`src/rtl/branch_resolve.sv`:
```
// -----------------------------------------------------------------------------
// branch_resolve
//
// Execute-stage branch/jump resolution. Consumes the comparator EQ/GT flags,
// decides whether the execute-stage instruction redirects fetch, computes the
// new fetch address, and squashes the wrong-path instructions sitting in the
// fetch and decode registers for FLUSH_CYCLES cycles after a taken resolve.
// Two free-running performance counters record resolved and taken branches.
//
// Ports:
//   clock         system clock, all state updates on the rising edge
//   reset_n       synchronous active-low reset
//   in_valid      an execute-stage instruction is present this cycle
//   stall         pipeline freeze, all internal state holds while high
//   br_type       000 none, 001 BNE, 010 BLT, 011 BEX, 100 J, 101 JAL,
//                 110 JR, 111 reserved (treated as none)
//   eq, gt        comparator A==B and A>B flags
//   pc_plus1      PC+1 of the execute-stage instruction
//   imm           sign-extended branch offset
//   jt            27-bit J/JAL target field
//   jr_target     register value used by JR
//   redirect      registered one-cycle "take redirect_pc" pulse
//   redirect_pc   new fetch address
//   flush         squash fetch/decode contents
//   branch_count  number of resolved branch/jump instructions
//   taken_count   number of resolved instructions that were taken
// -----------------------------------------------------------------------------
module branch_resolve #(
  parameter int unsigned FLUSH_CYCLES = 2,
  parameter int unsigned CNT_W        = 32
) (
  input  logic             clock,
  input  logic             reset_n,
  input  logic             in_valid,
  input  logic             stall,
  input  logic [2:0]       br_type,
  input  logic             eq,
  input  logic             gt,
  input  logic [31:0]      pc_plus1,
  input  logic [31:0]      imm,
  input  logic [26:0]      jt,
  input  logic [31:0]      jr_target,
  output logic             redirect,
  output logic [31:0]      redirect_pc,
  output logic             flush,
  output logic [CNT_W-1:0] branch_count,
  output logic [CNT_W-1:0] taken_count
);

  typedef enum logic [2:0] {
    BR_NONE = 3'b000,
    BR_BNE  = 3'b001,
    BR_BLT  = 3'b010,
    BR_BEX  = 3'b011,
    BR_J    = 3'b100,
    BR_JAL  = 3'b101,
    BR_JR   = 3'b110,
    BR_RSVD = 3'b111
  } br_type_e;

  localparam logic [2:0] FLUSH_LOAD = 3'(FLUSH_CYCLES);

  br_type_e   kind;
  logic [2:0] flush_cnt;
  logic       is_branch;
  logic       taken;
  logic [31:0] target;
  logic       accept;

  assign kind = br_type_e'(br_type);

  // Flush is a pure decode of the flush counter register, so it carries no
  // combinational path from the inputs.
  assign flush = (flush_cnt != 3'd0);

  // Classify the instruction, evaluate its direction and compute where fetch
  // should go if it is taken. For BEX the comparator sees A=rstatus, B=0, so
  // "rstatus nonzero" shows up as !eq just like BNE. BLT is taken when A<B,
  // i.e. neither equal nor greater.
  always_comb begin
    is_branch = 1'b0;
    taken     = 1'b0;
    target    = 32'd0;
    case (kind)
      BR_BNE: begin
        is_branch = 1'b1;
        taken     = !eq;
        target    = pc_plus1 + imm;
      end
      BR_BLT: begin
        is_branch = 1'b1;
        taken     = !eq && !gt;
        target    = pc_plus1 + imm;
      end
      BR_BEX: begin
        is_branch = 1'b1;
        taken     = !eq;
        target    = {5'b0, jt};
      end
      BR_J, BR_JAL: begin
        is_branch = 1'b1;
        taken     = 1'b1;
        target    = {5'b0, jt};
      end
      BR_JR: begin
        is_branch = 1'b1;
        taken     = 1'b1;
        target    = jr_target;
      end
      default: begin
        is_branch = 1'b0;
        taken     = 1'b0;
        target    = 32'd0;
      end
    endcase
  end

  // Anything presented while flush is high is wrong-path and is ignored
  // entirely: not evaluated, not counted, cannot redirect.
  assign accept = in_valid && !stall && !flush && is_branch;

  // All architectural state. Reset wins over stall and any in-flight flush.
  // While stalled everything holds, which keeps a pending redirect and its
  // address stable until the pipeline is free to consume them. A taken
  // accept can only happen with the flush counter already at zero, so
  // loading it never collides with a decrement.
  always_ff @(posedge clock) begin
    if (!reset_n) begin
      redirect     <= 1'b0;
      redirect_pc  <= 32'd0;
      flush_cnt    <= 3'd0;
      branch_count <= '0;
      taken_count  <= '0;
    end else if (!stall) begin
      redirect <= accept && taken;
      if (accept && taken) begin
        redirect_pc <= target;
        flush_cnt   <= FLUSH_LOAD;
      end else if (flush_cnt != 3'd0) begin
        flush_cnt <= flush_cnt - 3'd1;
      end
      if (accept) begin
        branch_count <= branch_count + CNT_W'(1);
      end
      if (accept && taken) begin
        taken_count <= taken_count + CNT_W'(1);
      end
    end
  end

endmodule

```
`config.mk`:
```
export PLATFORM = asap7
export DESIGN_NAME = branch_resolve
export DESIGN_NICKNAME = d
export VERILOG_FILES = /design/src/rtl/branch_resolve.sv
export SDC_FILE = /design/constraint.sdc
export NUM_CORES = 1
export LEC_CHECK = 0
export BUFFER_PORTS_ARGS = -buffer_cell BUFx3_ASAP7_75t_R
export CELL_PAD_IN_SITES_DETAIL_PLACEMENT = 1
export CELL_PAD_IN_SITES_GLOBAL_PLACEMENT = 1
export CORE_MARGIN = 1
export CORE_UTILIZATION = 45
export CORNER = TC
export CTS_CLUSTER_SIZE = 40
export DETAILED_ROUTE_END_ITERATION = 10
export PLACE_DENSITY = 0.91
export SLEW_MARGIN = 15
export SYNTH_ARGS = -nofsm -noshare
export SYNTH_HDL_FRONTEND = slang
export SYNTH_SLANG_ARGS = --single-unit
export TNS_END_PERCENT = 50
```
`constraint.sdc`:
```
# times in ps, capacitances in fF
create_clock -name clock -period 1390 [get_ports clock]
set_clock_uncertainty 20 [all_clocks]
set_input_delay 208.5 -clock clock [delete_from_list [all_inputs] [get_ports clock]]
set_output_delay 208.5 -clock clock [all_outputs]
set_load 1 [all_outputs]
```
==> metrics.txt, run 1 <==
critical-path cell list=BUFx3 -> AND3x1 -> OR5x1 -> OR5x1 -> OR5x1 -> OR5x1 -> OR3x1 -> NAND2x1 -> AND3x2; setup slack, reg-to-reg=917 ps; # diodes=0; Flop pwr share=about two fifths; Setup TNS=0 ps; Seq/Total Area, Yosys=between 20% and 30%; number of DRC markers in iteration 0=224; Die Span X=17.7 um; crit start category=input pin; NetSw=63.6 uW; Worst setup EP type=register; power density cells=1600 nW/um2; type of the tightest min-delay check=register to register; Post-Synthesis Cell Area=between 100 and 150 um2; CP required=1424 ps; Final setup viols=0; Pins Over Slew Limit=0; post-DP HPWL=about 2300 um; internal power=between 150 and 200 uW; part of the power in combinational logic=between 30 and 40%; largest net degree at the start of global routing=102; Critical Path AT=608 ps; Period minus WS final=574 ps; synthesis-to-layout area growth=20.9%; DIE AREA=312 um2; warning count from the yosys run=1; crit path from=br_type[2]; Post-Syn Nets=1048; worst setup path endpoint=branch_count[25]; CTS Buf Count=9; GR Util All Layers=between 10% and 20%; Top FF cell, synth=DFFHQNx1; reg-to-reg critical path startpoint=flush_cnt[0]; PostCTS Resize Cnt=0; CP Class=input pin to register; worst r2r dst=branch_count[25]; critical-path maximum fanout=10; DR vias=9167; CP peak stage delay=approximately 80 ps; final net count=1250; hold slack=37.6 ps; DRC errors left=0; RSZ-0062 raised after global routing=no; DP Worst Slack=746 ps; Starting Density=46.0%; DR WL/cell=2.26 um; Top Ports=230; clk sinks=100; clock share of power=about 28%; syn_area_per_cell=0.121 um2; GR peak layer=M2; Max transition margin=21.7%; Most common cell on crit path=OR5x1; CTS clk-pin slew, worst paths=33 ps; Yosys reg bits=100; IO buf count=229; DR vias/cell=7.42; GR Util M3=a little over a fifth; critical path's slowest cell=OR5x1; Sw Share=29.7%; P_leak=between 0.1 and 0.15 uW; maximum VDD drop=1.00 mV; run status=finished clean; Setup WS post-layout=816 ps; core outline area=240 um2; async set-reset flop share out of synthesis=0%; fmax=1740 MHz; root buffer cell=BUFx4; vias in the first global route=between 8000 and 9000; Routability Congestion=0.545; Reg2Reg Depth=8; Die Span Y=17.7 um; Final Cycle Share=41.3%; final WL=2800 um; Clk Latency, worst-skew pair=70 ps; CTS tree=built; fill count=1783; fraction of layout cells with a size suffix above 1=48.4%; Rows=57; Hold Buf Count CTS=0; GR M4 Demand/Resource=approximately 3.1%; first-pass GRT wire length=between 4000 and 5000 um; synth unique cells=36; Post-Syn Instances=a little over 900; post-placement cell count=1220; non-filler cells, final=1236; max_cap viols=0; Clock Path Buffers=2; grt ovf=0; Max H-tree Level=3; Final Hold Fails=0; Setup Buffers After CTS=0; post-route ant nets=0; M2 Resource Use GR=between 20 and 25%; Slew @ Worst Pin=251 ps; Hold Crit Depth=1; First-pass DRT Iterations=6
[placed cells by master, fill, tap and decap left out, drive strengths merged, types with 8 or more instances in the layout]
master  instances
BUF           242
INV           119
DFFHQN        100
AND2           91
AO21           73
AND3           68
XOR2           42
NAND2          41
OR3            36
XNOR2          36
OA211          31
OR2            30
AO221          29
OA21           25
OR4            23
MAJ            22
OAI21          20
OR5            15
AO31           14
NOR2           12
AO32            9
AOI21           8
AND4            8
[registers in the layout, indices dropped and copies added (netlist names)]
name,count
branch_count,32
redirect_pc,32
redirect,1
taken_count,32
flush_cnt,3
[worst min-delay path by stage]
stage,start,endpoint
final,taken_count[18],taken_count[18]
after detailed placement,taken_count[18],taken_count[18]
after global routing,taken_count[18],taken_count[18]
after floorplan,taken_count[18],taken_count[18]
after CTS,taken_count[18],taken_count[18]
after global placement,taken_count[18],taken_count[18]
[power groups by stage]
stage | registers, uW | logic (uW) | clock network, uW
after floorplan | 92.2 | 47.6 | 0
after global placement | 92.3 | 65.4 | 0
after detailed placement | 92.3 | 66.1 | 0
after CTS | 88.5 | 66.3 | 60.3
after global routing | 88.6 | 69.0 | 62.8
final | 88.5 | 66.2 | 59.6
[per-stage QoR]
stage | total power [uW] | cell area, um2 | utilization [%]
6_report | 214 | 134 | 55.7
5_1_grt | 220 | 134 | 55.7
4_1_cts | 215 | 134 | 55.7
3_5_place_dp | 158 | 131 | 54.6
3_3_place_gp | 158 | 131 | 54.6
2_1_floorplan | 140 | 111 | -
[synth_stat cells (3+ instances only)]
cell type / count / share of area, %
AOI221x1: 3 / 0.55
AOI21x1: 8 / 0.84
NAND2x1: 41 / 3.2
AO222x2: 5 / 0.79
XOR2x2: 42 / 6.1
OA21x2: 25 / 2.3
AO32x1: 9 / 0.95
AOI211x1: 4 / 0.63
OR3x1: 36 / 2.8
OR2x2: 30 / 2.4
AO21x1: 73 / 5.8
AO31x2: 14 / 3.0
XNOR2x2: 35 / 5.1
OR5x1: 15 / 1.6
AO22x1: 6 / 0.71
AND3x1: 67 / 5.3
AO221x1: 29 / 3.8
BUFx2: 34 / 2.2
DFFHQNx1: 100 / 26
MAJx2: 22 / 2.6
NOR2x1: 12 / 0.95
OA211x2: 31 / 3.3
OR4x1: 23 / 2.1
BUFx3: 4 / 0.32
OAI21x1: 20 / 2.1
AND4x1: 8 / 0.74
INVx1: 117 / 4.6
AND2x2: 91 / 7.2
[cell type report]
type / count / area [um2] / share of cell area [%]
multi-input combinational: 659 / 73.3 / 54.8
sequential: 100 / 29.2 / 21.8
timing repair buffer: 230 / 20.1 / 15.0
inverter: 117 / 5.12 / 3.83
clock inverter: 4 / 0.904 / 0.676
tap: 114 / 3.32 / 2.49
clock buffer: 12 / 1.76 / 1.32
[per-layer routing]
layer  vias up  wire length [um]
M1        3617                 -
M5           0               144
M6           0                 0
M3         512              1340
M7           -                 0
M4         153               244
M2        4885              1060
[cells by family (layout without fill, tap and decap cells)]
group                    Yosys count  after routing  synth area share (%)
buffers and inverters            156            363                  7.32
AND/OR/NAND/NOR                  330            330                  27.2
flip-flops                       100            100                  26.4
adder cells (fa/ha/maj)           23             23                  2.80
XOR/XNOR                          78             78                  11.3
AO/OA/AOI/OAI                    228            228                  24.9
[worst max-delay path, delay by kind of cell]
| kind | cells | cell delay, ps |
|---|---|---|
| buffers and inverters | 1 | 23 |
| AND/OR/NAND/NOR | 8 | 373 |
(Power assumes the default switching activity.)
==> run 2, diff against run 1 <==
--- a/config.mk
+++ b/config.mk
@@ -9,11 +9,11 @@
 export CELL_PAD_IN_SITES_DETAIL_PLACEMENT = 1
 export CELL_PAD_IN_SITES_GLOBAL_PLACEMENT = 1
 export CORE_MARGIN = 1
-export CORE_UTILIZATION = 45
+export CORE_UTILIZATION = 42
 export CORNER = TC
 export CTS_CLUSTER_SIZE = 40
 export DETAILED_ROUTE_END_ITERATION = 10
-export PLACE_DENSITY = 0.91
+export PLACE_DENSITY = 0.86
 export SLEW_MARGIN = 15
 export SYNTH_ARGS = -nofsm -noshare
 export SYNTH_HDL_FRONTEND = slang
==> constraint.sdc (replaced) <==
# times in ps, capacitances in fF
create_clock -name clock -period 580 [get_ports clock]
set_clock_uncertainty 20 [all_clocks]
set_input_delay 87 -clock clock [delete_from_list [all_inputs] [get_ports clock]]
set_output_delay 87 -clock clock [all_outputs]
set_load 1 [all_outputs]
==> run 2 against run 1 <==
  * Worst hold slack lost 7.5 ps
  * Combinational power grew 140%
  * Power grew 130%
  * Critical path depth shrank 1
  * Count of clock-buffer cells in the layout shrank 2
==> metrics.txt, run 2 (same netlist as run 1, synthesis figures left out) <==
WL M2=1070 um; Regs by FF count=branch_count (32), redirect_pc (32), taken_count (32); Clock Path Buffers=2; Final setup viols=0; Starting Density=around 43%; Die Span X=18.2 um; DR WL/cell=2.24 um; GR Util All Layers=9.92%; Final Cycle Share=81.0%; post-route ant nets=0; max_cap viols=0; largest net degree at the start of global routing=~100; P_leak=0.129 uW; vias in the first global route=8954; Max transition margin=about a fifth; RSZ-0062 raised after global routing=no; critical-path maximum fanout=10; type of the tightest min-delay check=input pin to register; first-pass GRT wire length=4300 um; synthesis-to-layout area growth=20.8%; PostCTS Resize Cnt=0; Top Ports=230; # diodes=0; Die Span Y=18.2 um; CP Class=register to register; Setup Buffers After CTS=0; DIE AREA=332 um2; DRC errors left=0; Setup TNS=0 ps; Hold Buf Count CTS=0; CTS Buf Count=9; Critical Path AT=504 ps; Routability Congestion=0.547; IO buf count=229; Worst setup EP type=register; grt ovf=0; Hold Path Origin=jt[16]; DP Worst Slack=56.1 ps; First-pass DRT Iterations=4; fmax=2130 MHz; crit start category=register; root buffer cell=BUFx4; fraction of layout cells with a size suffix above 1=48.5%; Max H-tree Level=3; final net count=1252; maximum VDD drop=2.29 mV; DR WL M4=257 um; DR vias/cell=roughly 7.3; fill count=roughly 1900; commonest non-fill, non-tap cell in the layout=BUFx3; CTS tree=built; CTS clk-pin slew, worst paths=32 ps; FF/Latch Area=a little under 30 um2; number of DRC markers in iteration 0=about 250; Slew @ Worst Pin=257 ps; clk sinks=100; power density cells=3750 nW/um2; final WL=between 2000 and 3000 um; commonest cells after routing, fill and taps aside=232 x BUFx3, 117 x INVx1, 100 x DFFHQNx1, 91 x AND2x2, 73 x AO21x1; CP required=614 ps; core outline area=257 um2; Clk Latency, worst-skew pair=68 ps; Final Hold Fails=0; Pins Over Slew Limit=0; reg-to-reg critical path startpoint=flush_cnt[0]; post-DP HPWL=2270 um; Period minus WS final=470 ps; DR WL M3=1280 um; Multi-input gate area=73.3 um2; Rows=59; DR vias=9105; run status=finished clean; Setup WS post-layout=110 ps; crit path from=flush_cnt[0]
-- run 2: cell types whose count changed in the layout (fill, tap and decap cells not counted), sizes merged --
cell / change
CKINVDC: -1
INV: +3
-- run 2: cell type report --
cell class	instances	share of cell area [%]
Multi-Input combinational cell	659	54.9
Sequential cell	100	21.8
Timing Repair Buffer	232	15.2
Inverter	117	3.83
Tap cell	118	2.58
Clock buffer	10	1.02
Clock inverter	6	0.622
-- run 2: where the power goes --
| group | total [uW] | switching [uW] | internal (uW) |
|---|---|---|---|
| clock network | 130 | 78.3 | 52.0 |
| logic | 158 | 71.9 | 86.3 |
| registers | 212 | 2.36 | 210 |
| total | 501 | 153 | 348 |
-- run 2: routing by layer --
| layer | track usage (%) | up-vias | share of wire, % |
|---|---|---|---|
| M1 | - | 3621 | - |
| M2 | 22.2 | 4906 | 38 |
| M3 | 19.7 | 436 | 46 |
| M4 | 3.05 | 140 | 9.3 |
| M5 | 3.67 | 2 | 6.1 |
| M6 | 0 | 0 | 0 |
| M7 | 0 | - | 0 |
-- run 2: worst paths after layout --
kind	end	slack, ps	cells past startpoint
worst max-delay path	branch_count[25]	110	8
worst min-delay path	redirect_pc[16]	30	3
worst max register to register	branch_count[25]	110	8
worst min register to register	taken_count[18]	38	1
-- run 2: critical path: stages, from the launching register on --
cell and delay, ps:
DFFHQNx1 74, NAND3x1 20, OR5x1 77, OR5x1 54, OR5x1 64, OR5x1 64
OR3x1 39, NAND2x1 13, AND3x2 29
-- run 2: per-stage QoR --
step | util, % | instance area (um2) | cells | hold WS (ps) | power [uW]
final | 51.9 | 134 | 1242 | 30.0 | 501
after global placement | 51.1 | 131 | 1226 | 37.7 | 378
after detailed placement | 51.1 | 131 | 1226 | 37.6 | 380
after CTS | 51.9 | 134 | 1242 | 27.7 | 503
after floorplan | - | 111 | 915 | 34.3 | 335
after global routing | 51.9 | 134 | 1242 | 27.4 | 515
==> run 3, diff against run 2 <==
--- a/config.mk
+++ b/config.mk
@@ -5,15 +5,16 @@
 export SDC_FILE = /design/constraint.sdc
 export NUM_CORES = 1
 export LEC_CHECK = 0
+export ABC_AREA = 1
 export BUFFER_PORTS_ARGS = -buffer_cell BUFx3_ASAP7_75t_R
 export CELL_PAD_IN_SITES_DETAIL_PLACEMENT = 1
 export CELL_PAD_IN_SITES_GLOBAL_PLACEMENT = 1
 export CORE_MARGIN = 1
-export CORE_UTILIZATION = 42
+export CORE_UTILIZATION = 43
 export CORNER = TC
 export CTS_CLUSTER_SIZE = 40
 export DETAILED_ROUTE_END_ITERATION = 10
-export PLACE_DENSITY = 0.86
+export PLACE_DENSITY = 0.87
 export SLEW_MARGIN = 15
 export SYNTH_ARGS = -nofsm -noshare
 export SYNTH_HDL_FRONTEND = slang
==> constraint.sdc (replaced) <==
# times in ps, capacitances in fF
create_clock -name clock -period 450 [get_ports clock]
set_clock_uncertainty 20 [all_clocks]
set_input_delay 67.5 -clock clock [delete_from_list [all_inputs] [get_ports clock]]
set_output_delay 67.5 -clock clock [all_outputs]
set_load 1 [all_outputs]
==> run 3 against run 2 <==
  * Via count is 18% higher
  * Synthesized cell count is 29% higher
  * Critical endpoint is now branch_count[6]
  * Critical path depth is 4 higher
  * Critical path type unchanged
  * Die area is 14% higher
  * Sequential share of layout area is 3.5 points lower
==> metrics.txt, run 3 <==
CTS Buf Count=9; Routability Congestion=0.578; final WL=approximately 3400 um; Max transition margin=35.3%; critical-path cell list=AND2x2 -> NAND2x1 -> NOR2x1 -> OAI21x1 -> BUFx3 -> INVx4 -> NAND2x2 -> NOR2x2 -> NAND2x2 -> NOR2x2 -> AOI21x1 -> OA21x2; Yosys reg bits=100; clk sinks=100; Final Hold Fails=0; core outline area=around 300 um2; number of DRC markers in iteration 0=~120; Max H-tree Level=3; setup slack, reg-to-reg=60 ps; critical path's slowest cell=DFFHQNx1; post-synthesis compound-gate area fraction=a little under a third; GR Util All Layers=10.8%; CP required=486 ps; Regs by FF count=branch_count (32), redirect_pc (32), taken_count (32); grt ovf=0; Seq/Total Area, Yosys=22.2%; Critical Path AT=427 ps; cell area after layout=about 160 um2; largest net degree at the start of global routing=56; IO buf count=229; fmax=2560 MHz; synth unique cells=34; CP peak stage delay=slightly above 70 ps; Setup TNS=0 ps; post-DP HPWL=about 2800 um; Die Span X=slightly below 20 um; commonest cells after routing, fill and taps aside=236 x BUFx3, 196 x INVx1, 141 x NOR2x1, 127 x NAND2x1, 120 x AOI21x1; Clk Latency, worst-skew pair=just under 70 ps; count leader, synth=INVx1; Final setup viols=0; DR vias/cell=about 6.9; first-pass GRT wire length=about 5300 um; XOR/XNOR Fraction of Synth Area=7.44%; crit start category=register; # diodes=0; syn_area_per_cell=0.112 um2; fraction of layout cells with a size suffix above 1=32.9%; non-filler cells, final=between 1500 and 2000; async set-reset flop share out of synthesis=0%; DR WL/cell=2.17 um; post-synthesis adder-cell area fraction=0.255%; CP bufs+invs=2; synthesis-to-layout area growth=20.5%; post-placement cell count=1512; hold slack=between 0.4 and 0.5 ps; Rows=64; Top FF cell, synth=DFFHQNx1; fill count=2282; critical-path maximum fanout=15; combinational family with the most area after synthesis=compound AO/OA/AOI/OAI gates; power density cells=4530 nW/um2; Pins Over Slew Limit=0; Setup WS post-layout=59.8 ps; Starting Density=43.7%; CP Class=register to register; maximum VDD drop=1.78 mV; Post-Synthesis Cell Area=132 um2; area leader, netlist=DFFHQNx1; CTS clk-pin slew, worst paths=32 ps; RSZ-0062 raised after global routing=no; max_cap viols=0; vias in the first global route=10626; P_leak=0.143 uW; Clock Path Buffers=2; First-pass DRT Iterations=3; Post-Syn Instances=1176; final net count=1555; DIE AREA=380 um2; warning count from the yosys run=1; DR vias=10746; Synth area leaders=DFFHQNx1 22%, AOI21x1 11%, NOR2x1 9.4%; commonest non-fill, non-tap cell in the layout=BUFx3; post-route ant nets=0; CTS tree=built; Final Cycle Share=between 80% and 90%; DP Worst Slack=48.2 ps; Post-Syn Nets=1309; root buffer cell=BUFx4; Worst setup EP type=register; Post-DP Area=around 150 um2; DRC errors left=0; type of the tightest min-delay check=input pin to register; run status=finished clean; Synth top area share=22.2%; Simple-Gate Fraction of Synth Area=30.7%; crit-path leading delay family=simple AND/OR/NAND/NOR gates; Slew @ Worst Pin=207 ps; Post-synth top cells=197 x INVx1, 141 x NOR2x1, 127 x NAND2x1, 120 x AOI21x1, 100 x DFFHQNx1; Die Span Y=19.5 um; Top Ports=between 200 and 250; Period minus WS final=390 ps
run 3: per-stage QoR:
stage / utilization [%] / power, uW
3_5_place_dp: 51.1 / 531
2_1_floorplan: - / 462
3_3_place_gp: 51.1 / 528
4_1_cts: 52.6 / 722
6_report: 52.6 / 718
5_1_grt: 52.6 / 741
run 3: routing by layer:
layer	global-route usage, %	vias up	routed length [um]
M6	0	0	0
M3	23.3	468	1710
M7	0	-	0
M4	2.23	160	234
M2	23.6	5800	1290
M5	3.09	0	145
M1	-	4318	-
run 3: cells by family after synthesis:
group,count (synthesis)
DFF,100
buffers and inverters,231
xor gates and xnor gates,61
and+or+nand+nor,432
AOI/OAI and AO/OA,350
adders and majority gates,2
run 3: final timing paths:
path | from | end | cells past startpoint
worst max register to register | flush_cnt[0] | branch_count[6] | 12
worst min register to register | branch_count[10] | branch_count[10] | 1
worst max-delay path | flush_cnt[0] | branch_count[6] | 12
worst min-delay path | jt[19] | redirect_pc[19] | 3
run 3: layout make-up:
class	count	area, um2	area share (%)
multi-input combinational	845	91.1	57.4
sequential	100	29.2	18.4
timing repair buffer	266	23.1	14.6
inverter	200	8.84	5.57
tap	128	3.73	2.35
clock buffer	13	2.11	1.33
clock inverter	3	0.539	0.340
run 3: what timing repair did:
item                                   4_1_cts  5_1_grt
setup buffers                                0        0
hold buffers                                26        1
endpoints found under the hold margin       16        1
gates resized for setup                      0        0
run 3: where the power goes:
part / leakage [uW] / total, uW / switching [uW] / internal, uW
logic: 0.118 / 244 / 140 / 104
clock network: 0.00337 / 196 / 97.2 / 98.3
registers: 0.0220 / 278 / 4.92 / 273
run 3: worst reg2reg max path, stage by stage, from the launching register on:
cell and delay [ps]:
DFFHQNx1 71, AND2x2 34, NAND2x1 17, NOR2x1 18, OAI21x1 16, BUFx3 43, INVx4 29, NAND2x2 24
NOR2x2 20, NAND2x2 22, NOR2x2 22, AOI21x1 17, OA21x2 27
